**src/rtl/aim_pkg.sv**
```systemverilog
// Shared constants for the aim/power controller: FSM encodings, request indices
// and the VGA coordinate width.
package aim_pkg;

  // FSM state encodings
  localparam logic [1:0] S_IDLE   = 2'd0;
  localparam logic [1:0] S_LAUNCH = 2'd1;
  localparam logic [1:0] S_LOCKED = 2'd2;

  // Bit positions in the request vectors
  localparam int unsigned REQ_AUP  = 0;
  localparam int unsigned REQ_ADN  = 1;
  localparam int unsigned REQ_PUP  = 2;
  localparam int unsigned REQ_PDN  = 3;
  localparam int unsigned REQ_FIRE = 4;
  localparam int unsigned REQ_NUM  = 5;

  // VGA pixel coordinate width
  localparam int unsigned COORD_W = 10;

endpackage

```
**src/rtl/btn_edge.sv**
```systemverilog
// Active-low button conditioner: 2-FF synchroniser followed by a falling-edge
// (press) detector. With AIM_AUTOREPEAT_EN the synchronised held level is also
// exported so the top can auto-repeat held buttons.
module btn_edge (
  input  logic i_clk,
  input  logic i_rst,
  input  logic i_btn_n,
`ifdef AIM_AUTOREPEAT_EN
  output logic o_held,
`endif
  output logic o_fall
);

  logic r_sync1;
  logic r_sync2;
  logic r_prev;

  // Synchroniser and edge history; idle level is 1 so reset gives no false press
  always_ff @(posedge i_clk or negedge i_rst) begin
    if (!i_rst) begin
      r_sync1 <= 1'b1;
      r_sync2 <= 1'b1;
      r_prev  <= 1'b1;
    end else begin
      r_sync1 <= i_btn_n;
      r_sync2 <= r_sync1;
      r_prev  <= r_sync2;
    end
  end

  assign o_fall = r_prev & ~r_sync2;
`ifdef AIM_AUTOREPEAT_EN
  assign o_held = ~r_sync2;
`endif

endmodule

```
**src/rtl/aim_power_ctrl.sv**
```systemverilog
// Aim/power controller for the ball thrower. Buttons become saturating Ang/Vel
// steps on each tick, the aim arrow is drawn from Ang/Vel, and fire hands the
// settings to the flight engine over a valid/ready handshake. Aim is locked
// until the flight engine reports landing.
// Optional feature: define AIM_AUTOREPEAT_EN for auto-repeat of held adjust buttons.
module aim_power_ctrl
  import aim_pkg::*;
#(
  parameter int unsigned ANG_W        = 5,
  parameter int unsigned ANG_MAX      = 16,
  parameter int unsigned VEL_W        = 3,
  parameter int unsigned VEL_MAX      = 5,
  parameter int unsigned ARROW_X0     = 31,
  parameter int unsigned ARROW_Y0     = 425,
  parameter int unsigned ARROW_SZ     = 5,
  parameter int unsigned ANG_DX       = 1,
  parameter int unsigned ANG_DY       = 4,
  parameter int unsigned VEL_DX       = 4,
  parameter int unsigned VEL_DY       = 10,
  parameter int unsigned REPEAT_TICKS = 8
) (
  input  logic               i_clk,
  input  logic               i_rst,
  input  logic               i_tick,
  input  logic               i_angleup,
  input  logic               i_angledown,
  input  logic               i_powerup,
  input  logic               i_powerdown,
  input  logic               i_fire,
  input  logic [COORD_W-1:0] i_xCount,
  input  logic [COORD_W-1:0] i_yCount,
  input  logic               i_flight_done,
  input  logic               i_launch_ready,
  output logic               o_launch_valid,
  output logic               o_busy,
  output logic               o_arrow,
  output logic [VEL_W-1:0]   o_Vel,
  output logic [ANG_W-1:0]   o_Ang
);

  logic [REQ_NUM-1:0] w_btn_n;
  logic [REQ_NUM-1:0] w_fall;
  logic [REQ_NUM-1:0] w_rep;
  logic [REQ_NUM-1:0] w_pend;
  logic [REQ_NUM-1:0] r_req;
  logic [REQ_NUM-1:0] w_req_nxt;
  logic [1:0]         r_state;
  logic [1:0]         w_state_nxt;
  logic [ANG_W-1:0]   r_ang;
  logic [ANG_W-1:0]   w_ang_nxt;
  logic [VEL_W-1:0]   r_vel;
  logic [VEL_W-1:0]   w_vel_nxt;
  logic               r_arrow;
  logic [COORD_W-1:0] w_ax;
  logic [COORD_W-1:0] w_ay;
  logic               w_in_x;
  logic               w_in_y;

  assign w_btn_n[REQ_AUP]  = i_angleup;
  assign w_btn_n[REQ_ADN]  = i_angledown;
  assign w_btn_n[REQ_PUP]  = i_powerup;
  assign w_btn_n[REQ_PDN]  = i_powerdown;
  assign w_btn_n[REQ_FIRE] = i_fire;

`ifdef AIM_AUTOREPEAT_EN
  localparam int unsigned RepW = $clog2(REPEAT_TICKS + 1);

  logic [REQ_NUM-1:0] w_held;
  logic [3:0]         w_held_adj;
  logic [3:0]         r_rep_btn;
  logic [3:0]         w_rep_btn_nxt;
  logic [RepW-1:0]    r_rep_cnt;
  logic [RepW-1:0]    w_rep_cnt_nxt;
`endif

  for (genvar g = 0; g < REQ_NUM; g++) begin : g_btn
    btn_edge u_btn_edge (
      .i_clk   (i_clk),
      .i_rst   (i_rst),
      .i_btn_n (w_btn_n[g]),
`ifdef AIM_AUTOREPEAT_EN
      .o_held  (w_held[g]),
`endif
      .o_fall  (w_fall[g])
    );
  end

`ifdef AIM_AUTOREPEAT_EN
  // Fire is excluded: only the four adjust buttons repeat
  assign w_held_adj = w_held[3:0];

  // Repeat timer: restarts when the held set changes, re-issues every REPEAT_TICKS ticks
  always_comb begin
    w_rep         = '0;
    w_rep_btn_nxt = r_rep_btn;
    w_rep_cnt_nxt = r_rep_cnt;
    if (i_tick) begin
      if (w_held_adj != r_rep_btn) begin
        w_rep_btn_nxt = w_held_adj;
        w_rep_cnt_nxt = '0;
      end else if (w_held_adj != 4'b0) begin
        if (r_rep_cnt == RepW'(REPEAT_TICKS - 1)) begin
          w_rep_cnt_nxt = '0;
          w_rep[3:0]    = w_held_adj;
        end else begin
          w_rep_cnt_nxt = r_rep_cnt + 1'b1;
        end
      end
    end
  end

  // Repeat timer state
  always_ff @(posedge i_clk or negedge i_rst) begin
    if (!i_rst) begin
      r_rep_btn <= '0;
      r_rep_cnt <= '0;
    end else begin
      r_rep_btn <= w_rep_btn_nxt;
      r_rep_cnt <= w_rep_cnt_nxt;
    end
  end
`else
  assign w_rep = '0;
`endif

  // Edges arriving on the tick clock itself are folded into this tick's decision
  assign w_pend = r_req | w_fall | w_rep;

  // Request consumption, saturating Ang/Vel update and launch FSM
  always_comb begin
    w_state_nxt = r_state;
    w_req_nxt   = r_req;
    w_ang_nxt   = r_ang;
    w_vel_nxt   = r_vel;
    case (r_state)
      S_IDLE: begin
        if (i_tick) begin
          w_req_nxt = '0;
          if (w_pend[REQ_FIRE]) begin
            w_state_nxt = S_LAUNCH;
          end else if (w_pend[REQ_AUP]) begin
            if (r_ang < ANG_W'(ANG_MAX)) w_ang_nxt = r_ang + 1'b1;
          end else if (w_pend[REQ_ADN]) begin
            if (r_ang != '0) w_ang_nxt = r_ang - 1'b1;
          end else if (w_pend[REQ_PUP]) begin
            if (r_vel < VEL_W'(VEL_MAX)) w_vel_nxt = r_vel + 1'b1;
          end else if (w_pend[REQ_PDN]) begin
            if (r_vel != '0) w_vel_nxt = r_vel - 1'b1;
          end
        end else begin
          w_req_nxt = w_pend;
        end
      end
      S_LAUNCH: begin
        w_req_nxt = '0;
        if (i_launch_ready) w_state_nxt = S_LOCKED;
      end
      S_LOCKED: begin
        w_req_nxt = '0;
        if (i_flight_done) w_state_nxt = S_IDLE;
      end
      default: begin
        w_req_nxt   = '0;
        w_state_nxt = S_IDLE;
      end
    endcase
  end

  // Control and setting registers
  always_ff @(posedge i_clk or negedge i_rst) begin
    if (!i_rst) begin
      r_state <= S_IDLE;
      r_req   <= '0;
      r_ang   <= '0;
      r_vel   <= '0;
    end else begin
      r_state <= w_state_nxt;
      r_req   <= w_req_nxt;
      r_ang   <= w_ang_nxt;
      r_vel   <= w_vel_nxt;
    end
  end

  // Arrow origin from the current settings. Only the low 10 bits of the signed
  // 11-bit result are kept, which 10-bit modular arithmetic gives directly.
  assign w_ax = COORD_W'(ARROW_X0) - COORD_W'(r_ang) * COORD_W'(ANG_DX)
              + COORD_W'(r_vel) * COORD_W'(VEL_DX);
  assign w_ay = COORD_W'(ARROW_Y0) - COORD_W'(r_ang) * COORD_W'(ANG_DY)
              - COORD_W'(r_vel) * COORD_W'(VEL_DY);

  // Extra bit keeps ax+ARROW_SZ from wrapping near the right screen edge
  assign w_in_x = ({1'b0, i_xCount} > {1'b0, w_ax}) &&
                  ({1'b0, i_xCount} < ({1'b0, w_ax} + (COORD_W + 1)'(ARROW_SZ)));
  assign w_in_y = ({1'b0, i_yCount} > {1'b0, w_ay}) &&
                  ({1'b0, i_yCount} < ({1'b0, w_ay} + (COORD_W + 1)'(ARROW_SZ)));

  // Arrow pixel flag, one clock behind the scan coordinates
  always_ff @(posedge i_clk or negedge i_rst) begin
    if (!i_rst) begin
      r_arrow <= 1'b0;
    end else begin
      r_arrow <= w_in_x && w_in_y;
    end
  end

  assign o_launch_valid = (r_state == S_LAUNCH);
  assign o_busy         = (r_state == S_LAUNCH) || (r_state == S_LOCKED);
  assign o_arrow        = r_arrow;
  assign o_Ang          = r_ang;
  assign o_Vel          = r_vel;

endmodule

```
**config.mk**
```make
export PLATFORM = asap7
export DESIGN_NAME = aim_power_ctrl
export DESIGN_NICKNAME = d
export VERILOG_FILES = /design/src/rtl/aim_pkg.sv /design/src/rtl/btn_edge.sv /design/src/rtl/aim_power_ctrl.sv
export SDC_FILE = /design/constraint.sdc
export NUM_CORES = 1
export LEC_CHECK = 0
export BUFFER_PORTS_ARGS = -buffer_cell BUFx3_ASAP7_75t_R
export CAP_MARGIN = 5
export CELL_PAD_IN_SITES_DETAIL_PLACEMENT = 0
export CELL_PAD_IN_SITES_GLOBAL_PLACEMENT = 2
export CORE_UTILIZATION = 35
export CORNER = WC
export CTS_CLUSTER_DIAMETER = 30
export DETAILED_ROUTE_END_ITERATION = 6
export PLACE_DENSITY_LB_ADDON = 0.25
export SYNTH_ARGS = -nofsm -noshare
export SYNTH_HDL_FRONTEND = slang
export SYNTH_SLANG_ARGS = --single-unit
```
**constraint.sdc**
```tcl
# times in ps, capacitances in fF
create_clock -name i_clk -period 734 [get_ports i_clk]
set_input_delay 0 -clock i_clk [delete_from_list [all_inputs] [get_ports i_clk]]
set_output_delay 0 -clock i_clk [all_outputs]
set_load 5 [all_outputs]
```
Word-level counts from Yosys, hierarchy flattened

Cells that the tools add are included.

Bits in registers: 31
Input bits: 30
Word-level logic and storage cells: 88

$add $sub $neg: 10
Multipliers: 1
Magnitude comparators: 6
Eq/ne operators: 8
Mux-type cells: 15
Bitwise operators: 14
Reduce and logical (&&, ||, !) cells: 14

Operators by type and width:

| operator                                                           | count |
|---|---|
| 5-bit 2-to-1 mux                                                   | 6 |
| 10-bit by 3-bit adder with 11-bit output, second input constant    | 2 |
| 10-bit by 11-bit < comparator with 1-bit output                    | 2 |
| 10-bit > comparator                                                | 2 |
| 3-bit 2-to-1 mux                                                   | 4 |
| 10-bit by 7-bit subtractor with 10-bit output                      | 1 |
| 9-bit by 7-bit subtractor with 10-bit output, first input constant | 1 |
| 2-bit 2-to-1 mux                                                   | 4 |
| 2-bit != test, second input constant                               | 4 |
| 1-bit NOT                                                          | 8 |
| 8-bit AND reduction                                                | 1 |
| 2-bit nonzero test                                                 | 4 |
| 6-bit by 6-bit adder with 7-bit output                             | 1 |
| 3-bit by 3-bit multiplier with 6-bit output, second input constant | 1 |
| 2-bit case mux with 3 select lines                                 | 1 |
| 6-bit AND reduction                                                | 1 |
| 5-bit by 5-bit subtractor with 6-bit output, first input constant  | 1 |
| 5-bit by 1-bit adder with 5-bit output, second input constant      | 1 |
| 1-bit AND                                                          | 5 |
| 5-bit < comparator, second input constant                          | 1 |
| 5-bit bitwise OR                                                   | 1 |
| 5-bit nonzero test                                                 | 1 |
| 5-bit by 1-bit subtractor with 5-bit output, second input constant | 1 |
| 2-bit by 1-bit != test with 1-bit output, second input constant    | 2 |
| 10 further kinds                                                   | 12 |

Logic depth before layout (Yosys ltp)

Gate-level depths: netlist of the first run.

Depth after elaboration: 6
Mapped depth: 14
Gate-level depth less buffers: 12

Modules after synthesis

A second synthesis of the first run with hierarchy kept.

Cells, all modules: 272
Area total of the unflattened synthesis: 36.508 µm²

By module, submodules not included:

| module         | times used | cells an instance | area an instance (µm²) | seq. area each (µm²) |
|---|---|---|---|---|
| aim_power_ctrl | 1          | 237               | 29.218                 | 6.065 |
| btn_edge       | 5          | 7                 | 1.458                  | 1.137 |

Worst setup path after synthesis of the first run

OpenSTA, ideal clock, no wires.

Path kind: reg-to-reg
From: register r_ang[2], in the netlist o_Ang[2]
To: register r_arrow, in the netlist o_arrow
Setup time: 38.5 ps
Data arrival time: 679.0 ps
Required time: 695.5 ps
Setup slack: 16.4 ps
Stages on the path, launching flop included: 13
Buffers on the path: 3
Period minus slack after synthesis: 717.6 ps
Cell sequence: DFFASRHQNx1 -> BUFx12f -> BUFx12f -> BUFx4f -> NAND2x1 -> FAx1 -> INVx1 -> AO21x1 -> XNOR2x2 -> AO221x1 -> OA211x2 -> OR4x1 -> AOI221x1

Longest elaborated chain between the ends: 6
Elaborated cells on any way between the ends: 13
Classes of those cells: add/sub (6); order compare (4); reduce/logical (3)

Ends and longest elaborated chain:

| item                                                                                                        | line                                         | RTL |
|---|---|---|
| start, declared                                                                                             | aim_power_ctrl.sv:49                         | `logic [ANG_W-1:0] r_ang;` |
| start signal, assigned                                                                                      | aim_power_ctrl.sv:179                        | `r_ang <= w_ang_nxt;` |
| 9-bit by 7-bit subtractor with 10-bit output or 5-bit by 5-bit subtractor with 6-bit output (tied branches) | aim_power_ctrl.sv:188, aim_power_ctrl.sv:186 |  |
| 10-bit by 7-bit subtractor with 10-bit output or 6-bit by 6-bit adder with 7-bit output (tied branches)     | aim_power_ctrl.sv:189, aim_power_ctrl.sv:187 |  |
| 10-bit by 3-bit adder with 11-bit output, on equally long branches                                          | aim_power_ctrl.sv:195, aim_power_ctrl.sv:193 |  |
| 10-bit by 11-bit < comparator with 1-bit output, on equally long branches                                   | aim_power_ctrl.sv:195, aim_power_ctrl.sv:193 |  |
| 1-bit logical AND, on equally long branches                                                                 | aim_power_ctrl.sv:194, aim_power_ctrl.sv:192 |  |
| 1-bit logical AND (*)                                                                                       | aim_power_ctrl.sv:202                        | `r_arrow <= w_in_x && w_in_y;` |
| end signal, assigned                                                                                        | aim_power_ctrl.sv:202                        |  |
| end, declared                                                                                               | aim_power_ctrl.sv:53                         | `logic r_arrow;` |

Mark *: on every way between the ends. The rest lies on a longest branch, timed or not.
A chain may end at the register's enable or synchronous reset.

Worst setup path after layout of the first run

From: register r_vel[0], in the netlist o_Vel[0]
To: register r_arrow, in the netlist o_arrow

Longest elaborated chain between the ends: 6
Elaborated cells on any way between the ends: 12
Classes of those cells: add/sub (4); mul (1); order compare (4); reduce/logical (3)

Ends and longest elaborated chain:

| item                                            | line                  | RTL |
|---|---|---|
| start, declared                                 | aim_power_ctrl.sv:51  | `logic [VEL_W-1:0] r_vel;` |
| start signal, assigned                          | aim_power_ctrl.sv:180 | `r_vel <= w_vel_nxt;` |
| 3-bit by 3-bit multiplier with 6-bit output     | aim_power_ctrl.sv:189 | `- COORD_W'(r_vel) * COORD_W'(VEL_DY);` |
| 10-bit by 7-bit subtractor with 10-bit output   | aim_power_ctrl.sv:189 |  |
| 10-bit by 3-bit adder with 11-bit output        | aim_power_ctrl.sv:195 | `({1'b0, i_yCount} < ({1'b0, w_ay} + (COORD_W + 1)'(ARROW_SZ)));` |
| 10-bit by 11-bit < comparator with 1-bit output | aim_power_ctrl.sv:195 |  |
| 1-bit logical AND                               | aim_power_ctrl.sv:194 | `assign w_in_y = ({1'b0, i_yCount} > {1'b0, w_ay}) &&` |
| 1-bit logical AND (*)                           | aim_power_ctrl.sv:202 |  |

Marked as above.

==> results of run 1 <==
-- logic make-up after synthesis --
kind of cell	after synthesis	share of synthesized area (%)
buf+inv	58	10.1
simple gates	112	23.8
xor+xnor	26	9.42
fa+ha+maj	12	4.19
compound gates	98	26.0
other cells	1	0.0981
flops	31	26.4
-- per-stage QoR --
step / utilization [%] / cells / setup WS, ps / area, um2 / hold slack, ps
3_3_place_gp: 40.3 / 482 / 91.9 / 50.1 / 4.61
2_1_floorplan: - / 368 / 16.4 / 45.9 / -42.8
6_report: 43.0 / 524 / 32.6 / 53.5 / 4.06
3_5_place_dp: 40.3 / 482 / 90.0 / 50.1 / 4.72
5_1_grt: 43.0 / 524 / 11.3 / 53.5 / 9.68
4_1_cts: 43.0 / 524 / 33.0 / 53.5 / 8.23
-- timing repair --
action | CTS | global route
hold buffers | 34 | 0
endpoints found under the hold margin | 44 | 0
setup endpoints to repair | 0 | 0
-- path summary, 6_finish.rpt --
check                           cells past startpoint                             startpoint                                     to
worst max-delay path                               12                   o_Vel[0]$_DFFE_PN0P_                      o_arrow$_DFF_PN0_
worst min-delay path                                3                                  i_rst                      o_arrow$_DFF_PN0_
worst max register to register                     12                   o_Vel[0]$_DFFE_PN0P_                      o_arrow$_DFF_PN0_
worst min register to register                      1  g_btn[3].u_btn_edge.r_sync1$_DFF_PN1_  g_btn[3].u_btn_edge.r_sync2$_DFF_PN1_
max in group asynchronous                           3                                  i_rst  g_btn[1].u_btn_edge.r_sync1$_DFF_PN1_
min in group i_clk                                  4                                 i_tick                     r_req[1]$_DFF_PN0_
-- critical path, cell delays in order (launching register included) --
cell         delay [ps]
DFFASRHQNx1          91
BUFx3                81
XNOR2x2              79
NAND3x1              27
AND4x1               65
OR2x2                43
AO21x1               66
XNOR2x2              71
OA211x2              55
OAI22x1              26
AOI221x1             27
BUFx2                34
BUFx2                27
-- power breakdown --
group | internal, mW | leakage [nW] | total, mW | switching (mW)
clock network | 0.0152 | 15.3 | 0.0299 | 0.0147
logic | 0.204 | 422 | 0.403 | 0.198
registers | 0.0425 | 73.5 | 0.0513 | 0.00875
-- metal layers --
metal / up-vias / track usage [%] / share of wire, %
M1: 1360 / - / -
M2: 1957 / 15.7 / 45
M3: 109 / 12.5 / 48
M4: 23 / 1.54 / 5.0
M5: 0 / 1.35 / 2.4
M6: 0 / 0 / 0
M7: - / 0 / 0
-- placed cells by master (no fill, tap or decap), types with 17 or more instances in the layout --
cell         netlist  routed
DFFASRHQNx1       31      31
TIEHIx1            1      31
INVx1             31      31
OR3x1             17      17
BUFx3              9      42
OA21x2            22      22
BUFx2              3      44
AO21x1            27      27
AND3x1            20      20
XNOR2x2           18      18
-- registers in the layout (all words and copies together), names as in the netlist --
name,flops
o_arrow,1
r_req,5
g_btn.u_btn_edge.r_sync2,5
g_btn.u_btn_edge.r_prev,5
o_Ang,5
g_btn.u_btn_edge.r_sync1,5
o_Vel,3
r_state,2
-- layout make-up --
cell class | instances | share of cell area (%)
multi-input cells | 248 | 52.9
flip-flops and latches | 31 | 22.0
repair buffers | 87 | 13.1
well taps | 82 | 4.47
inverters | 37 | 3.33
tie cells | 31 | 2.54
clock buffers | 6 | 1.34
clock inverters | 2 | 0.327
==> impl_summary.md, run 1 <==
Run status
The flow ran to the end, and the final reports show no timing, DRC or antenna violations.

Detailed routing
The routed length on M2 is 415 um. The number of violations reported at the end of detailed-routing iteration 0 is 120. For this run, design rule violations remaining after detail routing come to 0. The via count is 3449. The M3 wire length is 445 um.

Using the TritonRoute via totals, the vias-per-cell ratio works out to 6.58. In this run the remaining antenna-violating nets after routing total 0. The sum of M4 wire segment lengths after detailed routing is 46 um. The first detailed-routing pass ran for 2 iterations. After detailed routing, the average wire length per cell comes to 1.77 um. Summed over all layers, the routed wires come to 929 um.

STA
For this run, the top clock speed supported by timing is 1430 MHz. Setup total negative slack on the finished layout was measured at 0 ps. The count of endpoints failing setup in the final report is 0. For the pin with the worst max-slew slack, the measured transition is 245 ps. Across the routed clock network, the largest skew measured is 4.73 ps. For the finished layout, the period the worst path requires is 701 ps. Setup repair after global routing left no endpoint under its margin. The number of pins with negative max-slew slack in the final report came to 0. The hold violation count in the final report came to 0. The worst path uses 95.6% of the clock period. In this run the tightest slew margin relative to its limit is 23.4%.

Setup path
The maximum fanout along the worst path is 32. Data arrives at the worst endpoint at 777 ps. At the worst endpoint, the required time is 809 ps. STA classifies the critical path startpoint as a register. The slack of the worst reg-to-reg path is 33 ps.

The critical path in this run is classified as reg -> reg. STA classifies the critical path endpoint as a register.

Synth
The number of cells produced by synthesis is 338. The leading area contributor after synthesis is DFFASRHQNx1. For this run, the leading register cell type out of synthesis is DFFASRHQNx1. In the synthesized netlist the async set-or-reset flop fraction comes to 100%.

The number of different library cells used by synthesis comes to 48. For this run, the register share of the synthesized area comes to 26.4%. The flop and latch count out of synthesis is 31. After synthesis the cells add up to 44.6 um2. After synthesis, the mean cell area works out to 0.132 um2. The fraction of synthesized cell area taken by the top area cell type is 26.4%.

In the synthesized netlist, the cells that appear most often are DFFASRHQNx1, INVx1, AO21x1. By area the synthesized netlist is led by DFFASRHQNx1, XNOR2x2, AO21x1. For this run, the number of Yosys warnings is 1.

Power and ir drop
The standby leakage power is 511 nW. After layout, the design draws a total of 0.484 mW. The worst voltage drop across the vdd grid is 3.79 mV. The power per unit of standard cell area is 9050 mW/mm2.

CTS
After clock tree synthesis, the clock-pin slew on the worst setup and hold paths is 33 ps. Clock tree synthesis found a total of 31 sinks. Post-CTS timing repair inserted 0 buffers for setup. The clock latency at the later pin of the worst-skew pair is 78 ps. The clock tree from TritonCTS is built. The maximum root-to-sink buffer count is 2.

The TritonCTS buffer count is 5. The level count of the clock H-tree is 2. The root buffer cell chosen for the clock tree is BUFx4. The number of gates resized after cts is 0.

Global route
The aggregate global routing overflow is 0. Global routing consumed, over all layers together, 6.35% of the routing resources. The largest net degree at the start of global routing is 33. The number of global-route vias before repair is 3178. The first-pass GRT wire length is 1500 um.

Layout
The antenna diode count is 0. After filler insertion, the fill cell instance count of the layout stands at 665. The flip-flop and latch area is 11.8 um2. In the final design database the tool counted 475 nets. The share of post-route cells with drive strength above 1 is 44.6%.

The area overhead of the layout relative to synthesis is 19.9%. The area of the multi-input gates is 28.3 um2.

Die
Row generation in the floorplan step produced 41 rows. The die outline height is 13.3 um. The area inside the core boundary is 124 um2.

The die boundary width is 13.3 um. The floorplan step defined a die boundary enclosing 177 um2. For this design the top-level I/O count stands at 41. Once the floorplan was initialized, standard cells occupied 35.9% of the core.

Placement
The placer's final routability congestion estimate is 0.534. The count of buffers added on input and output ports is 39. The HPWL reported at the end of detailed placement is 683 um.

Job
Max-cap violations in this run came to 0.

Min path
The class of the most critical hold timing path is in -> async.
Note: power is estimated with default switching activity, not from simulation.
==> run 2: changes to the inputs <==
--- a/config.mk
+++ b/config.mk
@@ -13,6 +13,7 @@
 export CORNER = WC
 export CTS_CLUSTER_DIAMETER = 30
 export DETAILED_ROUTE_END_ITERATION = 6
+export GPL_ROUTABILITY_DRIVEN = 1
 export PLACE_DENSITY_LB_ADDON = 0.25
 export SYNTH_ARGS = -nofsm -noshare
 export SYNTH_HDL_FRONTEND = slang
==> constraint.sdc (replaced) <==
# times in ps, capacitances in fF
create_clock -name i_clk -period 634 [get_ports i_clk]
set_input_delay 0 -clock i_clk [delete_from_list [all_inputs] [get_ports i_clk]]
set_output_delay 0 -clock i_clk [all_outputs]
set_load 5 [all_outputs]
==> run 2 against run 1 <==
Maximum frequency increased by 15%. Clock-buffer cell count unchanged. Final area increased by 3.2%. Hold slack got worse by 1.3 ps. Largest cell class unchanged.
==> impl_summary.md, run 2 (synthesized netlist as in run 1, its figures left out) <==
Run status
The flow ran to the end, and the final reports show no timing, DRC or antenna violations.

Detailed routing
The residual DRC count is 0. The overall routed net length is 952 um. The first detailed-routing pass ran for 4 iterations. Dividing the detail-routed via count by the number of cells gives 6.59. The number of violations reported at the end of detailed-routing iteration 0 is 81. Dividing the detail-routed wire length by the instance count gives 1.76 um.

The number of routed nets with antenna violations is 0. The via count is 3563.

Setup path
Traced cell by cell, the critical path runs through BUFx6f > OR2x2 > AND3x1 > AO32x1 > OR2x2 > AO21x1 > BUFx3 > OR3x1 > OA33x2 > NAND2x1 > AOI221x1. The most numerous cell type found on the critical path is OR2x2. The cell with the biggest individual delay on the critical path is DFFASRHQNx1. The required time of the worst setup path is 706 ps. The worst register-to-register path begins at o_Ang[2]$_DFFE_PN0P_. The critical path starts at o_Ang[2]$_DFFE_PN0P_. The worst setup path is captured at a register.

The maximum fanout along the worst path is 20. Together, buffers and inverters on the worst path number 2. The element type at the critical path start is a register. The start-to-end type of the worst setup path is reg -> reg. In this design, the largest share of critical-path delay is due to simple AND/OR/NAND/NOR gates. The arrival time at the worst endpoint is 684 ps.

The biggest cell delay along the critical path is 124 ps.

Power and ir drop
The design draws 0.579 mW. IR analysis of the VDD net gives a maximum drop of 5.42 mV. The power per unit of standard cell area is 10500 mW/mm2. In this run the static leakage power is 537 nW.

Layout
The library cell used most frequently in the layout, excluding fill and tap cells, is BUFx2. The share of post-route cells with drive strength above 1 is 46.8%. From synthesis to final layout, the design area changed by 23.8%. The post-layout net count is 492. The top cell types in the final layout, fill and taps aside, are BUFx2, BUFx3, INVx1, DFFASRHQNx1, TIEHIx1.

The finished cells cover 55.2 um2. The antenna diode count is 0. The count of cells in the finished layout, fillers not included, comes to 541.

Die
Once the floorplan was initialized, standard cells occupied 35.9% of the core. The core region is 124 um2. The die is 13.3 um wide.

The floorplan step set the die height to 13.3 um. 41 I/O pins were placed. The total number of placement rows is 41. The die area is 177 um2.

Global route
The largest net degree at the start of global routing is 33. The global-route M4 utilization is 1.75%. The first-pass GRT wire length is 1540 um. Global routing used 17.2% of the available M2 tracks. The global routing stage identified its most utilized layer as M2. The aggregate global routing overflow is 0.

The number of global-route vias before repair is 3276. The global routing usage summed across all routing layers is 6.56%. The fraction of M3 tracks used by global routing is 12.0%.

Placement
Detailed placement ended at an HPWL of 687 um. The area after detailed placement is 51.2 um2. The number of port buffers is 39. Including well taps, the total number of placed cells is 491. At the end of routability-driven placement, the weighted congestion stood at 0.536.

STA
For the final database, setup skew stands at 4.88 ps. Based on the critical path, the design can be clocked at up to 1630 MHz. The hold violation count in the final report is 0. At the pin with the least slew margin, the transition time is 99.8 ps. For the final routed database, the setup TNS stands at 0 ps. The number of pins with negative max-slew slack in the final report is 0. Setup repair after global routing left no endpoint under its margin. Dividing the final minimum period by the clock period gives 96.5%. Headroom to the max-slew limit came out at 68.8%. The clock period minus worst slack is 612 ps. Setup violations remaining at the end of the flow were counted as 0.

CTS
Clock-pin slew was measured on the worst setup and hold paths at 33 ps. TritonCTS built the clock tree. The clock tree root driver cell is BUFx4. CTS built an H-tree with a depth of 2.

The clock latency at the later pin of the worst-skew pair is 79 ps. The number of clock buffers added by TritonCTS is 5. The clock passes through at most 2 buffers.

The count of clock tree sinks is 31.

Min path
The min-delay analysis places its worst path in the category in -> async.

Job
Max-cap violations in this run came to 0.
run 2: cell count changes in the layout (fill, tap and decap cells not counted), sizes merged:
cell and change:
BUF +17
run 2: path summary, 6_finish.rpt:
path	endpoint	slack, ps	depth (start not counted)
max	o_arrow$_DFF_PN0_	22	11
min	o_arrow$_DFF_PN0_	3	5
max reg2reg	o_arrow$_DFF_PN0_	22	11
min reg2reg	g_btn[1].u_btn_edge.r_sync2$_DFF_PN1_	66	1
max in group asynchronous	g_btn[4].u_btn_edge.r_prev$_DFF_PN1_	558	5
min in group i_clk	o_arrow$_DFF_PN0_	6	5
run 2: worst reg2reg max path, delay by kind of cell (launching register included):
kind | cells | stage delay (ps)
flops | 1 | 124
simple gates | 5 | 192
compound gates | 4 | 189
buf+inv | 2 | 100
run 2: cell type report:
type,instances,area [um2]
sequential,31,11.8
timing repair buffer,104,8.68
clock inverter,2,0.175
tap,82,2.39
multi-input combinational,248,28.3
clock buffer,6,0.714
inverter,37,1.78
tie,31,1.36
fill,681,69.2
run 2: per-stage QoR:
stage / utilization, % / setup WS, ps / hold WS (ps)
after floorplan: - / -76.1 / -42.8
after global routing: 44.4 / 6.13 / 5.66
after CTS: 44.3 / 14.9 / 4.55
final: 44.4 / 22.3 / 2.81
after detailed placement: 41.1 / 18.8 / 4.73
after global placement: 41.1 / 22.2 / 4.59
run 2: routing by layer:
metal | vias up | wire, um
M2 | 1967 | 421
M3 | 179 | 436
M7 | - | 0
M6 | 0 | 0
M4 | 23 | 73
M5 | 0 | 21
M1 | 1394 | -
run 2: power by group:
group / switching [mW] / internal (mW) / leakage, nW
Sequential: 0.00643 / 0.0492 / 73.5
Clock: 0.0170 / 0.0176 / 15.3
Combinational: 0.238 / 0.250 / 448
run 2: timing repair:
action	in CTS	in global routing
setup endpoints to repair	0	1
endpoints found under the hold margin	44	0
setup buffers	0	1
hold buffers	41	0
==> run 3: changes to the inputs <==
==> constraint.sdc (replaced) <==
# times in ps, capacitances in fF
create_clock -name i_clk -period 634 [get_ports i_clk]
set_input_delay 95.1 -clock i_clk [delete_from_list [all_inputs] [get_ports i_clk]]
set_output_delay 95.1 -clock i_clk [all_outputs]
set_load 5 [all_outputs]
==> run 3 against run 2 <==
Non-clock buffer count fell by 39. Register-to-register slack improved by 6 ps. Via count fell by 5.6%. Largest power group unchanged. Power rose by 0.20%.
==> impl_summary.md, run 3 (synthesized netlist as in run 1, its figures left out) <==
Power and ir drop
Power spread over the standard cell area amounts to 11100 mW/mm2. The analysis attributes to net switching a power of 0.260 mW. The standby leakage power is 501 nW. The overall power consumption is 0.580 mW. Combinational logic is responsible for 84.4% of the overall power. The internal power of the cells totals 0.319 mW. IR analysis of the VDD net gives a maximum drop of 6.54 mV. The clock network fraction of total power is 6.0%. In this run switching power makes up 44.8% of total power. Registers are responsible for 9.6% of the overall power.

STA
The hold violation count in the final report is 0. The final worst hold slack is 8.88 ps. In this run the tightest slew margin relative to its limit is 45.1%. Setup repair after global routing left no endpoint under its margin. Based on the critical path, the design can be clocked at up to 1650 MHz.

Setup violations remaining at the end of the flow were counted as 0. The clock period minus worst slack is 606 ps. The clock skew after layout is 5.42 ps. The final critical-path share of the clock period is 95.6%. The post-route setup TNS is 0 ps. The measured slew at the worst slew-check pin is 176 ps. The number of pins with negative max-slew slack in the final report is 0.

Detailed routing
After detailed routing, the average wire length per cell comes to 1.79 um. The via count normalized by instance count is 6.70. The residual DRC count is 0. The pre-antenna-repair detailed-routing pass consisted of 3 iterations.

The detailed router put a total of 425 um of wire on M2. The via count is 3365. After detailed routing, the total wire length is 900 um. The number of routed nets with antenna violations is 0. The M3 wire length is 390 um. The highest layer used for signal routing is M5. After the first detailed-routing iteration, the DRC count stood at 104. The routed design uses 62 um of M4 wire.

Setup path
Walking the worst path, the cells encountered are BUFx6f > BUFx6f > BUFx6f > OR4x1 > AND4x1 > OR2x2 > AO21x1 > BUFx3 > OR3x1 > OA33x2 > NAND2x1 > AOI221x1. In this design, the stage delay of the slowest critical-path cell is 96 ps. STA classifies the critical path startpoint as a register.

STA puts the critical path data arrival time at 679 ps. Among cell families on the critical path, the largest total delay comes from simple AND/OR/NAND/NOR gates. The number of buffers and inverters on the critical path is 4. The source of the critical timing path is o_Ang[2]$_DFFE_PN0P_.

The maximum fanout along the worst path is 12. The most used cell along the critical path is BUFx6f. The category of the worst setup path capture point is a register.

The worst setup path is of the reg -> reg kind. The reg-to-reg critical path startpoint is o_Ang[2]$_DFFE_PN0P_. STA puts the critical path data required time at 707 ps. For this design, the slowest cell found on the critical path is DFFASRHQNx1.

Layout
Relative to the synthesized area, the layout overhead comes to 17.5%. Cells with a size suffix above 1 make up 41.9% of the layout. The final design area excluding fillers is 52.4 um2. Leaving out fill and tap cells, the most frequent cell in the layout is BUFx3.

Summing all flip-flop and latch instances after layout gives 11.8 um2. The filler cells instantiated in the layout total 680. In the layout the commonest cells are BUFx3, INVx1, DFFASRHQNx1, TIEHIx1, AO21x1. The net count of the finished layout is 453. The multi-input combinational cells in the finished layout cover a total of 28.3 um2. 0 antenna diodes ended up in the layout.

Global route
The first-pass GRT wire length is 1460 um. The largest net degree at the start of global routing is 33. The global routing usage summed across all routing layers is 6.25%.

After global routing the overflow that remains totals 0. The number of global-route vias before repair was 2918.

CTS
The level count of the clock H-tree is 2. The clock tree root driver cell is BUFx4. The maximum root-to-sink buffer count is 2. After clock tree synthesis, the clock-pin slew on the worst setup and hold paths is 34 ps. The clock tree from TritonCTS is built. The TritonCTS buffer count is 5. Clock latency on the worst-skew pair, taken at its later pin, is 80 ps. The count of clock tree sinks is 31.

Min path
The class of the most critical hold timing path is in -> reg. The source of the worst hold timing path is i_powerup.

Placement
The area after detailed placement is 51.3 um2. The placer's final routability congestion estimate is 0.548. Buffers placed on the I/O ports in this run total 39. After legalization and detailed placement, the total HPWL measured 688 um.

Die
The core region is 124 um2. From left edge to right edge, the die measures 13.3 um. The starting utilization of the core area is 35.9%. The total number of placement rows is 41.

The die covers 177 um2. In this run the count of I/O pins placed on the die edge is 41. Measured along the y axis, the die boundary spans 13.3 um.

Run status
The flow ran to the end, and the final reports show no timing, DRC or antenna violations.

Job
Across the run, the number of max-cap violations was 0.
run 3: worst paths after layout:
kind,cells past startpoint,to,slack (ps)
setup reg to reg,12,o_arrow$_DFF_PN0_,28
max in group asynchronous,1,g_btn[2].u_btn_edge.r_prev$_DFF_PN1_,508
setup / recovery,12,o_arrow$_DFF_PN0_,28
hold / removal,1,g_btn[2].u_btn_edge.r_sync1$_DFF_PN1_,9
min in group asynchronous,1,o_arrow$_DFF_PN0_,32
hold reg to reg,1,g_btn[1].u_btn_edge.r_sync2$_DFF_PN1_,67
run 3: repair_timing:
item / 4_1_cts / 5_1_grt
endpoints found under the setup margin: 0 / 1
gates resized for setup: 0 / 1
setup buffers: 0 / 1
hold buffers: 0 / 0
run 3: through the flow:
stage	instances	utilization, %	setup WS (ps)
floorplan	368	-	-76.1
global placement	493	41.3	16.8
detailed placement	493	41.3	17.5
CTS	501	42.0	14.4
global route	502	42.1	11.0
finish	502	42.1	27.9
run 3: area by class of cell:
cell class	instances	share of cell area (%)
Multi-Input combinational cell	248	54.1
Sequential cell	31	22.4
Timing Repair Buffer	65	11.2
Tap cell	82	4.56
Inverter	37	3.40
Tie cell	31	2.59
Clock buffer	6	1.36
Clock inverter	2	0.334
run 3: worst register-to-register path: stages, from the launching register on:
cell         delay [ps]
DFFASRHQNx1          96
BUFx6f               39
BUFx6f               34
BUFx6f               40
OR4x1                61
AND4x1               38
OR2x2                43
AO21x1               44
BUFx3                41
OR3x1                54
OA33x2               66
NAND2x1              20
AOI221x1             25
run 3: layer usage:
metal | vias to the layer above | global-route usage [%]
M1 | 1315 | -
M2 | 1875 | 16.9
M3 | 151 | 10.9
M4 | 24 | 1.57
M5 | 0 | 1.51
M6 | 0 | 0
M7 | - | 0
run 3: power groups by stage:
| stage | clock, mW | combinational, mW | sequential, mW |
|---|---|---|---|
| 2_1_floorplan | 0 | 0.432 | 0.0612 |
| 3_3_place_gp | 0 | 0.487 | 0.0578 |
| 3_5_place_dp | 0 | 0.487 | 0.0578 |
| 4_1_cts | 0.0358 | 0.488 | 0.0569 |
| 5_1_grt | 0.0374 | 0.513 | 0.0561 |
| 6_report | 0.0349 | 0.489 | 0.0556 |
